--- config.mk ---
export PLATFORM = asap7
export DESIGN_NAME = information_demapper
export DESIGN_NICKNAME = d
export VERILOG_FILES = /design/src/rtl/information_demapper.sv
export SDC_FILE = /design/constraint.sdc
export NUM_CORES = 1
export LEC_CHECK = 0
export BUFFER_PORTS_ARGS = -buffer_cell BUFx2_ASAP7_75t_R
export CORE_MARGIN = 1.2
export CORE_UTILIZATION = 60
export CORNER = BC
export CTS_BUF_LIST = BUFx4_ASAP7_75t_R
export DETAILED_ROUTE_END_ITERATION = 7
export GPL_TIMING_DRIVEN = 0
export PLACE_DENSITY = 0.81
export SLEW_MARGIN = 0
export SYNTH_ARGS = -nofsm -noshare
export SYNTH_HDL_FRONTEND = slang
export SYNTH_SLANG_ARGS = --single-unit
--- constraint.sdc ---
# times in ps, capacitances in fF
create_clock -name clk -period 585 [get_ports clk]
set_input_delay 29.25 -clock clk [delete_from_list [all_inputs] [get_ports clk]]
set_output_delay 29.25 -clock clk [all_outputs]
set_load 10 [all_outputs]
--- src/rtl/information_demapper.sv ---
// rtl/information_demapper.sv - compacts indicator-selected bits of mapped words back into P-bit information words
module information_demapper #(
  parameter int MAPPER_PARALLELISM = 8
) (
  input  logic                                    clk,
  input  logic                                    reset,
  input  logic                                    mapped_fifo_empty,
  input  logic [MAPPER_PARALLELISM-1:0]           mapped_fifo_rd_data,
  input  logic [MAPPER_PARALLELISM-1:0]           mapping_indicators,
  output logic                                    mapped_fifo_rd_req,
  input  logic                                    data_out_fifo_full,
  input  logic                                    flush,
  output logic                                    data_out_fifo_wr_req,
  output logic [MAPPER_PARALLELISM-1:0]           data_out_fifo_wr_data,
  output logic [$clog2(MAPPER_PARALLELISM):0]     fill_level
);

  localparam int P  = MAPPER_PARALLELISM;
  localparam int FW = $clog2(P) + 1;
  localparam int SW = FW + 1;
  localparam int AW = 2 * P - 1;

  logic [AW-1:0] acc;
  logic          flush_pending;

  logic [FW-1:0] prefix [P];
  logic [FW-1:0] k;
  logic [P-1:0]  ext;
  logic [SW-1:0] sum;
  logic          word_done;
  logic [AW-1:0] merged;
  logic          flush_active;

  // prefix[i] is the stream position the bit at word index i lands on
  always_comb begin
    prefix[0] = '0;
    for (int i = 1; i < P; i++) begin
      prefix[i] = prefix[i-1] + FW'(mapping_indicators[i-1]);
    end
    k = prefix[P-1] + FW'(mapping_indicators[P-1]);
  end

  always_comb begin
    ext = '0;
    for (int j = 0; j < P; j++) begin
      for (int i = 0; i < P; i++) begin
        if (mapping_indicators[i] && (prefix[i] == FW'(j))) begin
          ext[j] = ext[j] | mapped_fifo_rd_data[i];
        end
      end
    end
  end

  // bits above fill_level in acc are always zero, so OR-merge is safe
  assign sum          = {1'b0, fill_level} + {1'b0, k};
  assign word_done    = (sum >= SW'(P));
  assign merged       = acc | (AW'(ext) << fill_level);
  assign flush_active = flush | flush_pending;

  assign mapped_fifo_rd_req = !reset && !mapped_fifo_empty && !flush_active &&
                              !(data_out_fifo_full && word_done);

  always_ff @(posedge clk or posedge reset) begin
    if (reset) begin
      acc                   <= '0;
      flush_pending         <= 1'b0;
      fill_level            <= '0;
      data_out_fifo_wr_req  <= 1'b0;
      data_out_fifo_wr_data <= '0;
    end else begin
      data_out_fifo_wr_req <= 1'b0;
      if (mapped_fifo_rd_req) begin
        if (word_done) begin
          data_out_fifo_wr_req  <= 1'b1;
          data_out_fifo_wr_data <= merged[P-1:0];
          acc                   <= merged >> P;
          fill_level            <= FW'(sum - SW'(P));
        end else begin
          acc        <= merged;
          fill_level <= sum[FW-1:0];
        end
      end else if (flush_active) begin
        if (!data_out_fifo_full) begin
          flush_pending <= 1'b0;
          if (fill_level != '0) begin
            data_out_fifo_wr_req  <= 1'b1;
            data_out_fifo_wr_data <= acc[P-1:0];
            acc                   <= '0;
            fill_level            <= '0;
          end
        end else begin
          flush_pending <= 1'b1;
        end
      end
    end
  end

endmodule
==> out/results.md, run 1 <==
Die
- 35 — count of boundary I/O pins
- 77.0 um^2 — area of the placeable core
- 62.9% — initial standard-cell utilization of the core
- 130 um^2 — area of the die
- 11.4 um — chip width
- 32 — Site Rows
- 11.4 um — die outline height

GRT
- 3659 — number of global-route vias before repair
- 30 — largest net degree at the start of global routing
- 0 — aggregate global routing overflow
- 1710 um — wire length of the first global-routing pass
- 10.2% — GRT Resource Usage Total

Synthesis
- 1 — number of synthesis warnings
- DFFASRHQNx1_ASAP7_75t_R, NAND2x1_ASAP7_75t_R, AO21x1_ASAP7_75t_R — cells taking the most area after synthesis
- 22.7% — share of the synthesized area in the top cell type
- 100% — Async S/R FF share, synth
- 22.7% — sequential share of the synthesized area
- 52 — Unique masters post-synth
- 48.4 um^2 — Cell Area, Synth
- DFFASRHQNx1_ASAP7_75t_R — prevailing post-synth register cell
- 29 — register bit count reported by yosys
- 0.125 um^2 — syn avg cell area
- DFFASRHQNx1_ASAP7_75t_R — top cell type by total area after synthesis
- 387 — Cells after Synth

Clock network
- 15 ps — clock-pin slew on the worst setup and hold paths
- 0 — number of post-CTS setup repair buffers
- 2 — clk buf depth
- 2 — number of levels in the clock H-tree
- 0 — CTS hold repair buffers
- 0 — post-CTS resize count
- BUFx4_ASAP7_75t_R — root cell of the clock tree
- 29 — clock sink count
- 5 — number of buffers inserted during clock tree synthesis
- done — CTS tree
- 41 ps — Skew-Pair Late Insertion Delay

Routing
- 2.01 um — wire per inst
- 1050 um — final routed wirelength across all metal layers
- 0 — Routed Antenna Nets
- 4 — first-pass iteration count of the detailed router
- 0 — residual DRC count
- 3908 — DR vias
- 105 — iteration-0 DRC count of the detailed router
- 7.53 — vias per inst

Worst hold path
- flush_pending — Hold Path End
- 2 — worst hold path depth
- data_out_fifo_full — hold path startpoint
- primary input to flip-flop — class of the most critical hold timing path

Final layout
- 0 — Diodes inserted
- 478 — Final nets
- 70.9% — Layout Utilization
- 35.2% — fraction of layout instances using a drive strength above 1
- 54.6 um^2 — post-route cell area
- 440 — # fillers
- 12.6% — Layout area overhead

Critical path
- BUFx2 -> INVx1 -> FAx1 -> BUFx6f -> XOR2x2 -> XNOR2x1 -> XNOR2x2 -> XNOR2x2 -> NOR2x1 -> FAx1 -> FAx1 -> NOR3x1 -> OAI21x1 -> AND2x4 -> INVx4 -> BUFx2 — series of cell instances along the critical path
- 5 — critical path buffer and inverter count
- acc[0] — end of the worst register-to-register path
- primary input to output port — type of the setup path with the least slack
- 556 ps — Critical Path RT
- mapping_indicators[0] — worst setup path start
- output port — crit path capture type
- XOR/XNOR gates — dominant delay contributor by cell family on the critical path
- primary input — Critical Path Source Type
- 42 ps — Crit path largest cell delay
- FAx1_ASAP7_75t_R — cell repeated most along the worst path
- fill_level[0] — beginning of the worst register-to-register path
- 225 ps — reg-to-reg slack, setup
- 451 ps — Arr. time, crit path
- 14 — cell count of the worst reg-to-reg path
- 10 — largest fanout of any net on the critical path
- FAx1_ASAP7_75t_R — crit path max-delay cell type

Run
- 0 — Max-Cap Viols

Pwr
- 71.0% — power share of the combinational group
- 9520 nW/um^2 — power per unit of standard cell area
- 260 uW — internal power
- 50.0% — fraction of power spent switching nets
- 19.4% — Sequential Power Share
- 0.00248 V — Max rail drop VDD
- 0.0310 uW — leakage power figure
- 9.6% — share of power burned in the clock network
- 260 uW — Sw Pwr

STA
- 1.87 ps — Max Clock Skew
- 43.7% — worst relative slew slack
- 2080 MHz — achievable frequency
- 0 — number of hold-slack violations in the final timing report
- 0 — final count of pins violating max slew
- 0 — endpoints failing setup
- 0 ps — total negative slack
- 180 ps — transition time at the pin with the least slew margin
- 82.1% — portion of the clock cycle consumed by the worst path in the final layout
- false — RSZ-0062 raised after global routing
- 480 ps — min Tclk post-route

Placed design
- 32 — Buffers on Ports
- 0.616 — weighted congestion reported at the end of routability-driven placement
- 53.9 um^2 — cell area after placement
- 855 um — post-detail-place hpwl

Run status
- finished, final reports clean — run status

==> worst reg2reg max path, stage delays in order (launching register included) <==
cell	delay, ps
DFFASRHQNx1_ASAP7_75t_R	48
BUFx2_ASAP7_75t_R	28
BUFx2_ASAP7_75t_R	31
NOR2x1_ASAP7_75t_R	16
FAx1_ASAP7_75t_R	19
FAx1_ASAP7_75t_R	35
NOR3x1_ASAP7_75t_R	28
OA21x2_ASAP7_75t_R	22
OR3x1_ASAP7_75t_R	23
BUFx6f_ASAP7_75t_R	18
NAND2x2_ASAP7_75t_R	22
INVx4_ASAP7_75t_R	11
BUFx12f_ASAP7_75t_R	15
OAI22x1_ASAP7_75t_R	11
AO221x2_ASAP7_75t_R	19
==> power by group through the flow <==
| stage | clock [uW] | sequential, uW | combinational (uW) |
|---|---|---|---|
| after floorplan | 0 | 101 | 318 |
| after global placement | 0 | 102 | 363 |
| after detailed placement | 0 | 103 | 366 |
| after CTS | 49.5 | 101 | 367 |
| after global routing | 52.2 | 102 | 381 |
| final | 49.7 | 101 | 369 |
==> sequential cells by signal, summed over array words and instances (netlist names) <==
| signal | flops |
|---|---|
| flush_pending | 1 |
| fill_level | 4 |
| data_out_fifo_wr_data | 8 |
| data_out_fifo_wr_req | 1 |
| acc | 15 |
==> final cells by class <==
type | count | area [um^2] | share of cell area [%]
tie | 29 | 1.27 | 2.32
timing repair buffer | 32 | 2.33 | 4.28
buffer | 23 | 2.45 | 4.49
clock buffer | 5 | 0.510 | 0.935
clock inverter | 3 | 0.175 | 0.321
sequential | 29 | 11.0 | 20.1
tap | 64 | 1.87 | 3.42
inverter | 45 | 2.06 | 3.77
multi-input combinational | 289 | 32.9 | 60.3
==> metrics by stage <==
stage / power (uW) / hold WS (ps) / worst slack [ps] / cells
floorplan: 419 / 31.5 / 136 / 415
finish: 519 / 5.58 / 105 / 519
CTS: 517 / 6.15 / 110 / 519
global placement: 465 / 39.2 / 82.8 / 511
detailed placement: 469 / 39.5 / 80.9 / 511
global route: 535 / 5.38 / 91.0 / 519
==> metal layers <==
layer / track usage (%) / wire (um)
M2: 21.1 / 341
M4: 1.81 / 97
M5: 3.02 / 37
M6: 0 / 0
M7: 0 / 0
M3: 23.1 / 568
==> worst max-delay path by stage <==
stage                          to  slack [ps]  cells after the start
2_1_floorplan              acc[0]         136                     17
3_3_place_gp               acc[0]          83                     20
3_5_place_dp               acc[0]          81                     20
4_1_cts        mapped_fifo_rd_req         110                     16
5_1_grt        mapped_fifo_rd_req          91                     16
6_report       mapped_fifo_rd_req         105                     16
==> cells in the final DEF (no fill, tap or decap), types with 4 or more instances in the layout <==
master / n
AO21x1_ASAP7_75t_R: 28
BUFx4_ASAP7_75t_R: 5
OR2x2_ASAP7_75t_R: 10
OR4x1_ASAP7_75t_R: 7
OR3x1_ASAP7_75t_R: 16
AO32x1_ASAP7_75t_R: 5
XNOR2x2_ASAP7_75t_R: 5
NOR2x1_ASAP7_75t_R: 16
NOR3x1_ASAP7_75t_R: 4
NAND2x1_ASAP7_75t_R: 32
BUFx6f_ASAP7_75t_R: 5
AOI211x1_ASAP7_75t_R: 5
AND3x1_ASAP7_75t_R: 13
XOR2x2_ASAP7_75t_R: 4
TIEHIx1_ASAP7_75t_R: 29
AO221x1_ASAP7_75t_R: 8
DFFASRHQNx1_ASAP7_75t_R: 29
INVx1_ASAP7_75t_R: 43
AOI22x1_ASAP7_75t_R: 6
BUFx2_ASAP7_75t_R: 46
OAI22x1_ASAP7_75t_R: 9
OA21x2_ASAP7_75t_R: 18
OAI21x1_ASAP7_75t_R: 10
AND4x1_ASAP7_75t_R: 10
OA211x2_ASAP7_75t_R: 17
AOI21x1_ASAP7_75t_R: 11
OA22x2_ASAP7_75t_R: 4
AND2x2_ASAP7_75t_R: 17
==> Yosys cell counts, types with 6 or more instances <==
| master | number |
|---|---|
| INVx1_ASAP7_75t_R | 43 |
| NAND2x1_ASAP7_75t_R | 32 |
| DFFASRHQNx1_ASAP7_75t_R | 29 |
| AO21x1_ASAP7_75t_R | 28 |
| OA21x2_ASAP7_75t_R | 18 |
| AND2x2_ASAP7_75t_R | 17 |
| OA211x2_ASAP7_75t_R | 17 |
| NOR2x1_ASAP7_75t_R | 16 |
| OR3x1_ASAP7_75t_R | 16 |
| BUFx2_ASAP7_75t_R | 14 |
| AND3x1_ASAP7_75t_R | 13 |
| AOI21x1_ASAP7_75t_R | 11 |
| AND4x1_ASAP7_75t_R | 10 |
| OAI21x1_ASAP7_75t_R | 10 |
| OR2x2_ASAP7_75t_R | 10 |
| OAI22x1_ASAP7_75t_R | 9 |
| AO221x1_ASAP7_75t_R | 8 |
| OR4x1_ASAP7_75t_R | 7 |
| AOI22x1_ASAP7_75t_R | 6 |
==> logic make-up (layout without fill, tap and decap cells) <==
| family | after synthesis | count (layout) | synth area share (%) |
|---|---|---|---|
| AOI/OAI and AO/OA | 139 | 139 | 36.2 |
| and+or+nand+nor | 134 | 134 | 26.2 |
| buffers and inverters | 68 | 108 | 9.30 |
| DFF | 29 | 29 | 22.7 |
| xor gates and xnor gates | 12 | 12 | 4.06 |
| adders and majority gates | 4 | 4 | 1.53 |
| other | 1 | 29 | 0.0903 |
Power figures use the tool's default switching activity.
==> run 2, diff against run 1 <==
- CORE_UTILIZATION: 60 -> 56
- PLACE_DENSITY: 0.81 -> 0.8
- clock period: 585 -> 420 ps (I/O delays scaled with it)
==> run 2 against run 1 <==
Compared with the run above:
- first-iteration DRC count is 4.8% lower
- total power grew 46%
- count of clock-buffer cells in the layout rose by 1
- non-clock buffer count increased by 23
- critical endpoint is now acc[0]
- global-route usage decreased by 0.66 points
- sequential power increased by 39%
- largest power group unchanged
==> out/results.md, run 2 (synthesized netlist as in run 1, its figures left out) <==
STA
- 2.41 ps — Max Clock Skew, +0.538 ps
- 0 — number of hold-slack violations in the final timing report, unchanged
- 11.8 ps — least setup slack across all paths after layout, -92.9 ps
- 0 — final count of pins violating max slew, unchanged
- 0 — endpoints failing setup, unchanged
- 97.2% — portion of the clock cycle consumed by the worst path in the final layout
- 178 ps — transition time at the pin with the least slew margin, -2.25 ps
- 7.42 ps — minimum hold slack, +1.84 ps
- 44.4% — worst relative slew slack, +0.70 points
- false — RSZ-0062 raised after global routing
- 2450 MHz — achievable frequency
- 408 ps — min Tclk post-route

Placed design
- 858 um — post-detail-place hpwl, +0.36%
- 32 — Buffers on Ports, unchanged
- 54.8 um^2 — cell area after placement, +1.7%
- -69.3 ps — setup slack at placement, -150 ps
- 0.603 — weighted congestion reported at the end of routability-driven placement, -2.1%

Final layout
- 0 — Diodes inserted, unchanged
- acc — register name with the most flops
- 70.3% — Layout Utilization, -0.61 points
- 19.3% — Layout area overhead
- 501 — Final nets, +4.8%
- 39.5% — fraction of layout instances using a drive strength above 1, +4.4 points
- 15 — Largest register FFs, unchanged
- 57.8 um^2 — post-route cell area, +6.0%
- acc: 15 flops, data_out_fifo_wr_data: 8 flops, fill_level: 4 flops — top flop regs
- 448 — # fillers, +1.8%
- BUFx2_ASAP7_75t_R — most common library cell in the layout ignoring fill and taps
- BUFx2_ASAP7_75t_R, INVx1_ASAP7_75t_R, NAND2x1_ASAP7_75t_R, DFFASRHQNx1_ASAP7_75t_R, TIEHIx1_ASAP7_75t_R — most frequent cells in the layout

Clock network
- 29 — clock sink count, unchanged
- BUFx4_ASAP7_75t_R — root cell of the clock tree
- 15 ps — clock-pin slew on the worst setup and hold paths, about the same
- 2 — clk buf depth, unchanged
- done — CTS tree
- 5 — number of buffers inserted during clock tree synthesis, unchanged
- 41 ps — Skew-Pair Late Insertion Delay, about the same
- 2 — number of levels in the clock H-tree, unchanged

GRT
- 0 — aggregate global routing overflow, unchanged
- 1740 um — wire length of the first global-routing pass, +1.5%
- 30 — largest net degree at the start of global routing, unchanged
- 9.54% — GRT Resource Usage Total, -0.66 points
- 3660 — number of global-route vias before repair, +0.027%

Critical path
- primary input — Critical Path Source Type
- FAx1_ASAP7_75t_R — cell repeated most along the worst path
- 436 ps — Arr. time, crit path, -15 ps
- primary input to flip-flop — type of the setup path with the least slack
- BUFx4f -> CKINVDCx8 -> FAx1 -> BUFx8 -> BUFx3 -> XOR2x2 -> XNOR2x1 -> XNOR2x2 -> XNOR2x2 -> NOR2x1 -> FAx1 -> FAx1 -> NOR3x1 -> BUFx3 -> OAI21x1 -> AND2x4 -> INVx6 -> AND2x4 -> AND4x1 -> AO221x2 — series of cell instances along the critical path
- 10 — largest fanout of any net on the critical path, unchanged
- flip-flop — crit path capture type
- 32 ps — Crit path largest cell delay, -10 ps
- 6 — critical path buffer and inverter count, +1
- 448 ps — Critical Path RT, -108 ps
- XOR/XNOR gates — dominant delay contributor by cell family on the critical path
- FAx1_ASAP7_75t_R — crit path max-delay cell type

Die
- 11.7 um — die outline height, +2.8%
- 82.3 um^2 — area of the placeable core, +6.9%
- 11.7 um — chip width, +2.8%
- 58.9% — initial standard-cell utilization of the core, -4.0 points
- 35 — count of boundary I/O pins, unchanged
- 33 — Site Rows, +3.1%
- 137 um^2 — area of the die, +5.6%

Pwr
- 0.0339 uW — leakage power figure, +9.4%
- 0.00473 V — Max rail drop VDD, +91%
- 759 uW — overall power of the completed layout, +46%
- 13100 nW/um^2 — power per unit of standard cell area, +38%

Routing
- 4 — first-pass iteration count of the detailed router, unchanged
- 4104 — DR vias, +5.0%
- 1090 um — final routed wirelength across all metal layers, +4.6%
- 0 — Routed Antenna Nets, unchanged
- 2.01 um — wire per inst, -0.21%
- 0 — residual DRC count, unchanged
- 7.54 — vias per inst, +0.19%
- 100 — iteration-0 DRC count of the detailed router, -4.8%

Run status
- finished, final reports clean — run status

Worst hold path
- primary input to flip-flop — class of the most critical hold timing path

Run
- 0 — Max-Cap Viols, unchanged

## run 2: cell count changes in the layout (fill, tap and decap cells not counted), sizes merged
cell / previous run / this run
BUF: 60 / 84
CKINVDC: 0 / 2
INV: 48 / 45
## run 2: worst min-delay path: stages
cell	delay, ps
BUFx2_ASAP7_75t_R	10
INVx1_ASAP7_75t_R	5
NAND2x1_ASAP7_75t_R	9
AND2x2_ASAP7_75t_R	16
## run 2: per-stage QoR
stage          setup TNS, ps  instances
5_1_grt                    0        544
6_report                   0        544
2_1_floorplan          -50.3        415
4_1_cts                    0        532
3_3_place_gp           -1129        513
3_5_place_dp           -1222        513
## run 2: per-layer routing
| metal | track usage, % | wire (um) |
|---|---|---|
| M7 | 0 | 0 |
| M6 | 0 | 0 |
| M5 | 1.93 | 26 |
| M4 | 1.49 | 126 |
| M3 | 19.1 | 529 |
| M2 | 23.7 | 409 |
## run 2: final timing paths
kind / from / to / slack, ps / cells after the start
worst max-delay path: mapping_indicators[0] / acc[0] / 12 / 20
max in group asynchronous: reset / acc[9] / 366 / 2
worst min register to register: acc[12] / acc[12] / 39 / 1
worst max register to register: fill_level[0] / acc[0] / 85 / 13
worst min-delay path: flush / flush_pending / 7 / 4
min in group asynchronous: reset / acc[14] / 26 / 2
## run 2: where the power goes
part           internal [uW]  leakage [uW]  switching (uW)  total [uW]
clock                   36.0      0.000538            38.9        74.9
combinational            231        0.0303             313         544
sequential               122       0.00309            18.4         140
## run 2: repair_timing
action,CTS,global route
hold endpoints to repair,1,0
hold buffers,1,0
setup endpoints to repair,18,11
pin swaps,7,11
gates resized for setup,2,9
setup buffers,10,12
## run 2: final cells by class
type	instances	area (um^2)	share of cell area (%)
clock inverter	2	0.131	0.227
clock buffer	6	0.612	1.06
tap	66	1.92	3.33
tie	29	1.27	2.19
multi-input combinational	289	33.1	57.3
buffer	23	2.49	4.31
timing repair buffer	55	4.51	7.79
sequential	29	11.0	19.0
inverter	45	2.74	4.74
==> run 3, diff against run 2 <==
- CORE_MARGIN: 1.2 -> unset
- TNS_END_PERCENT: unset -> 100
==> run 3 against run 2 <==
Compared with the run above:
- non-clock buffer count down 1
- sequential power about the same
- total power about the same
- sequential share of layout area down 0.11 points
- count of clock-buffer cells in the layout unchanged
- largest power group unchanged
==> out/results.md, run 3 (synthesized netlist as in run 1, its figures left out) <==
Run status
- finished, final reports clean — run status

Clock network
- 5 — number of buffers inserted during clock tree synthesis, unchanged
- 2 — clk buf depth, unchanged
- 14 ps — clock-pin slew on the worst setup and hold paths, about the same
- 2 — number of levels in the clock H-tree, unchanged
- BUFx4_ASAP7_75t_R — root cell of the clock tree
- 41 ps — Skew-Pair Late Insertion Delay, about the same
- done — CTS tree
- 29 — clock sink count, unchanged

Critical path
- 39 ps — Crit path largest cell delay, +6 ps
- 7 — critical path buffer and inverter count, +1
- buffers and inverters — dominant delay contributor by cell family on the critical path
- 13 — cell count of the worst reg-to-reg path, unchanged
- FAx1_ASAP7_75t_R — cell repeated most along the worst path
- 394 ps — Arr. time, crit path, -41 ps
- primary input to output port — type of the setup path with the least slack
- primary input — Critical Path Source Type
- acc[0] — end of the worst register-to-register path
- 78 ps — reg-to-reg slack, setup, -7 ps
- output port — crit path capture type
- BUFx6f -> CKINVDCx8 -> FAx1 -> BUFx8 -> BUFx12f -> OA211x2 -> OA21x2 -> OR4x1 -> OA211x2 -> NOR2x2 -> FAx1 -> FAx1 -> NOR3x1 -> BUFx3 -> OAI21x1 -> AND2x4 -> INVx6 -> BUFx12f — series of cell instances along the critical path
- 10 — largest fanout of any net on the critical path, unchanged
- fill_level[0] — beginning of the worst register-to-register path
- FAx1_ASAP7_75t_R — crit path max-delay cell type
- 399 ps — Critical Path RT, -49 ps

Placed design
- 515 — Inst Count DP, +0.39%
- 32 — Buffers on Ports, unchanged
- 0.584 — weighted congestion reported at the end of routability-driven placement, -3.1%
- 839 um — post-detail-place hpwl, -2.3%
- 54.8 um^2 — cell area after placement, +0.11%

Pwr
- 391 uW — internal power, +0.49%
- 13000 nW/um^2 — power per unit of standard cell area, -0.63%
- 759 uW — overall power of the completed layout, about the same
- 71.8% — power share of the combinational group, about the same
- 368 uW — Sw Pwr, -0.57%
- 18.5% — Sequential Power Share, about the same
- 9.7% — share of power burned in the clock network, -0.2 points
- 48.5% — fraction of power spent switching nets, -0.27 points
- 0.0343 uW — leakage power figure, +1.1%
- 0.00455 V — Max rail drop VDD, -3.8%

Final layout
- 58.2 um^2 — post-route cell area, +0.61%
- BUFx2_ASAP7_75t_R — most common library cell in the layout ignoring fill and taps
- acc — register name with the most flops
- 545 — Cell Count, Final, Fillers Out, +0.18%
- 20.0% — Layout area overhead
- 491 — # fillers, +9.6%
- 500 — Final nets, -0.20%
- acc: 15 flops, data_out_fifo_wr_data: 8 flops, fill_level: 4 flops — top flop regs
- 39.4% — fraction of layout instances using a drive strength above 1, -0.13 points
- BUFx2_ASAP7_75t_R, INVx1_ASAP7_75t_R, NAND2x1_ASAP7_75t_R, DFFASRHQNx1_ASAP7_75t_R, TIEHIx1_ASAP7_75t_R — most frequent cells in the layout
- 0 — Diodes inserted, unchanged
- 15 — Largest register FFs, unchanged
- 68.6% — Layout Utilization, -1.7 points

STA
- 0 — final count of pins violating max slew, unchanged
- 0 — endpoints failing setup, unchanged
- 174 ps — transition time at the pin with the least slew margin, -3.38 ps
- 0 — number of hold-slack violations in the final timing report, unchanged
- 2410 MHz — achievable frequency, -1.7%
- 98.9% — portion of the clock cycle consumed by the worst path in the final layout, +1.7 points
- 415 ps — min Tclk post-route, +7.20 ps
- 45.5% — worst relative slew slack, +1.1 points
- 2.17 ps — Max Clock Skew, -0.242 ps

Routing
- 0 — residual DRC count, unchanged
- 7.43 — vias per inst, -1.5%
- 547 um — M3 layer wire length in the routed design, +3.4%
- 0 — Routed Antenna Nets, unchanged
- 1070 um — final routed wirelength across all metal layers, -2.3%
- 104 — iteration-0 DRC count of the detailed router, +4.0%
- 122 um — M4 routed wirelength, -3.2%
- 367 um — M2 routed wirelength after detailed routing, -10%
- 1.96 um — wire per inst, -2.5%
- 4 — first-pass iteration count of the detailed router, unchanged
- 4050 — DR vias, -1.3%

Die
- 34 — Site Rows, +3.0%
- 11.3 um — chip width, -3.4%
- 57.2% — initial standard-cell utilization of the core, -1.7 points
- 35 — count of boundary I/O pins, unchanged
- 128 um^2 — area of the die, -6.7%
- 11.3 um — die outline height, -3.4%
- 84.8 um^2 — area of the placeable core, +3.0%

Worst hold path
- primary input to flip-flop — class of the most critical hold timing path
- 4 — worst hold path depth, unchanged
- flush — hold path startpoint
- flush_pending — Hold Path End

GRT
- 3665 — number of global-route vias before repair, +0.14%
- 0 — aggregate global routing overflow, unchanged
- 1720 um — wire length of the first global-routing pass, -0.63%
- 10.4% — GRT Resource Usage Total, +0.88 points
- 30 — largest net degree at the start of global routing, unchanged

Run
- 0 — Max-Cap Viols, unchanged

run 3: changes by cell type in the layout (fill, tap and decap cells not counted), sizes merged:
cell | previous run | this run
BUF | 84 | 83
run 3: per-stage QoR:
stage	worst slack [ps]	TNS [ps]	hold slack, ps
detailed placement	-78.4	-1496	38.6
global route	-0.941	-0.941	5.58
CTS	1.59	0	4.56
floorplan	-11.9	-50.3	23.3
finish	4.62	0	3.98
global placement	-80.1	-1535	38.3
run 3: worst max path at each step:
stage | from | to | slack, ps | depth (start not counted)
after CTS | mapping_indicators[0] | mapped_fifo_rd_req | 2 | 18
final | mapping_indicators[0] | mapped_fifo_rd_req | 5 | 18
after global placement | mapping_indicators[0] | acc[0] | -80 | 20
after floorplan | mapping_indicators[2] | acc[0] | -12 | 19
after global routing | mapping_indicators[0] | mapped_fifo_rd_req | -0.9 | 18
after detailed placement | mapping_indicators[0] | acc[0] | -78 | 20
run 3: power groups by stage:
stage / combinational [uW] / clock [uW] / sequential [uW]
2_1_floorplan: 446 / 0 / 140
3_3_place_gp: 509 / 0 / 142
3_5_place_dp: 513 / 0 / 142
4_1_cts: 529 / 73.7 / 140
5_1_grt: 563 / 77.4 / 142
6_report: 545 / 73.6 / 140
run 3: worst min-delay path: cells and delay by family:
family        cells  cell delay [ps]
simple gates      2               21
buf+inv           2               15
run 3: layer usage:
layer / vias to the layer above / track usage, % / share of wire [%]
M6: 0 / 0 / 0
M4: 29 / 2.13 / 11
M3: 291 / 21.9 / 51
M7: - / 0 / 0
M1: 1538 / - / -
M2: 2192 / 24.0 / 34
M5: 0 / 2.48 / 2.8
run 3: what timing repair did:
action                                  in CTS  in global routing
resized for setup                            8                  8
pin swaps                                    9                 13
endpoints found under the hold margin        1                  0
hold buffers                                 1                  0
setup buffers                               11                 10
endpoints found under the setup margin      25                  9
run 3: area by class of cell:
type                       count  area (um^2)  share of cell area [%]
clock inverter                 2        0.131                   0.226
clock buffer                   6        0.612                    1.05
timing repair buffer          54         4.68                    8.05
multi-input combinational    289         33.1                    57.0
sequential                    29         11.0                    18.9
tie                           29         1.27                    2.18
tap                           68         1.98                    3.41
inverter                      45         2.74                    4.71
buffer                        23         2.61                    4.49
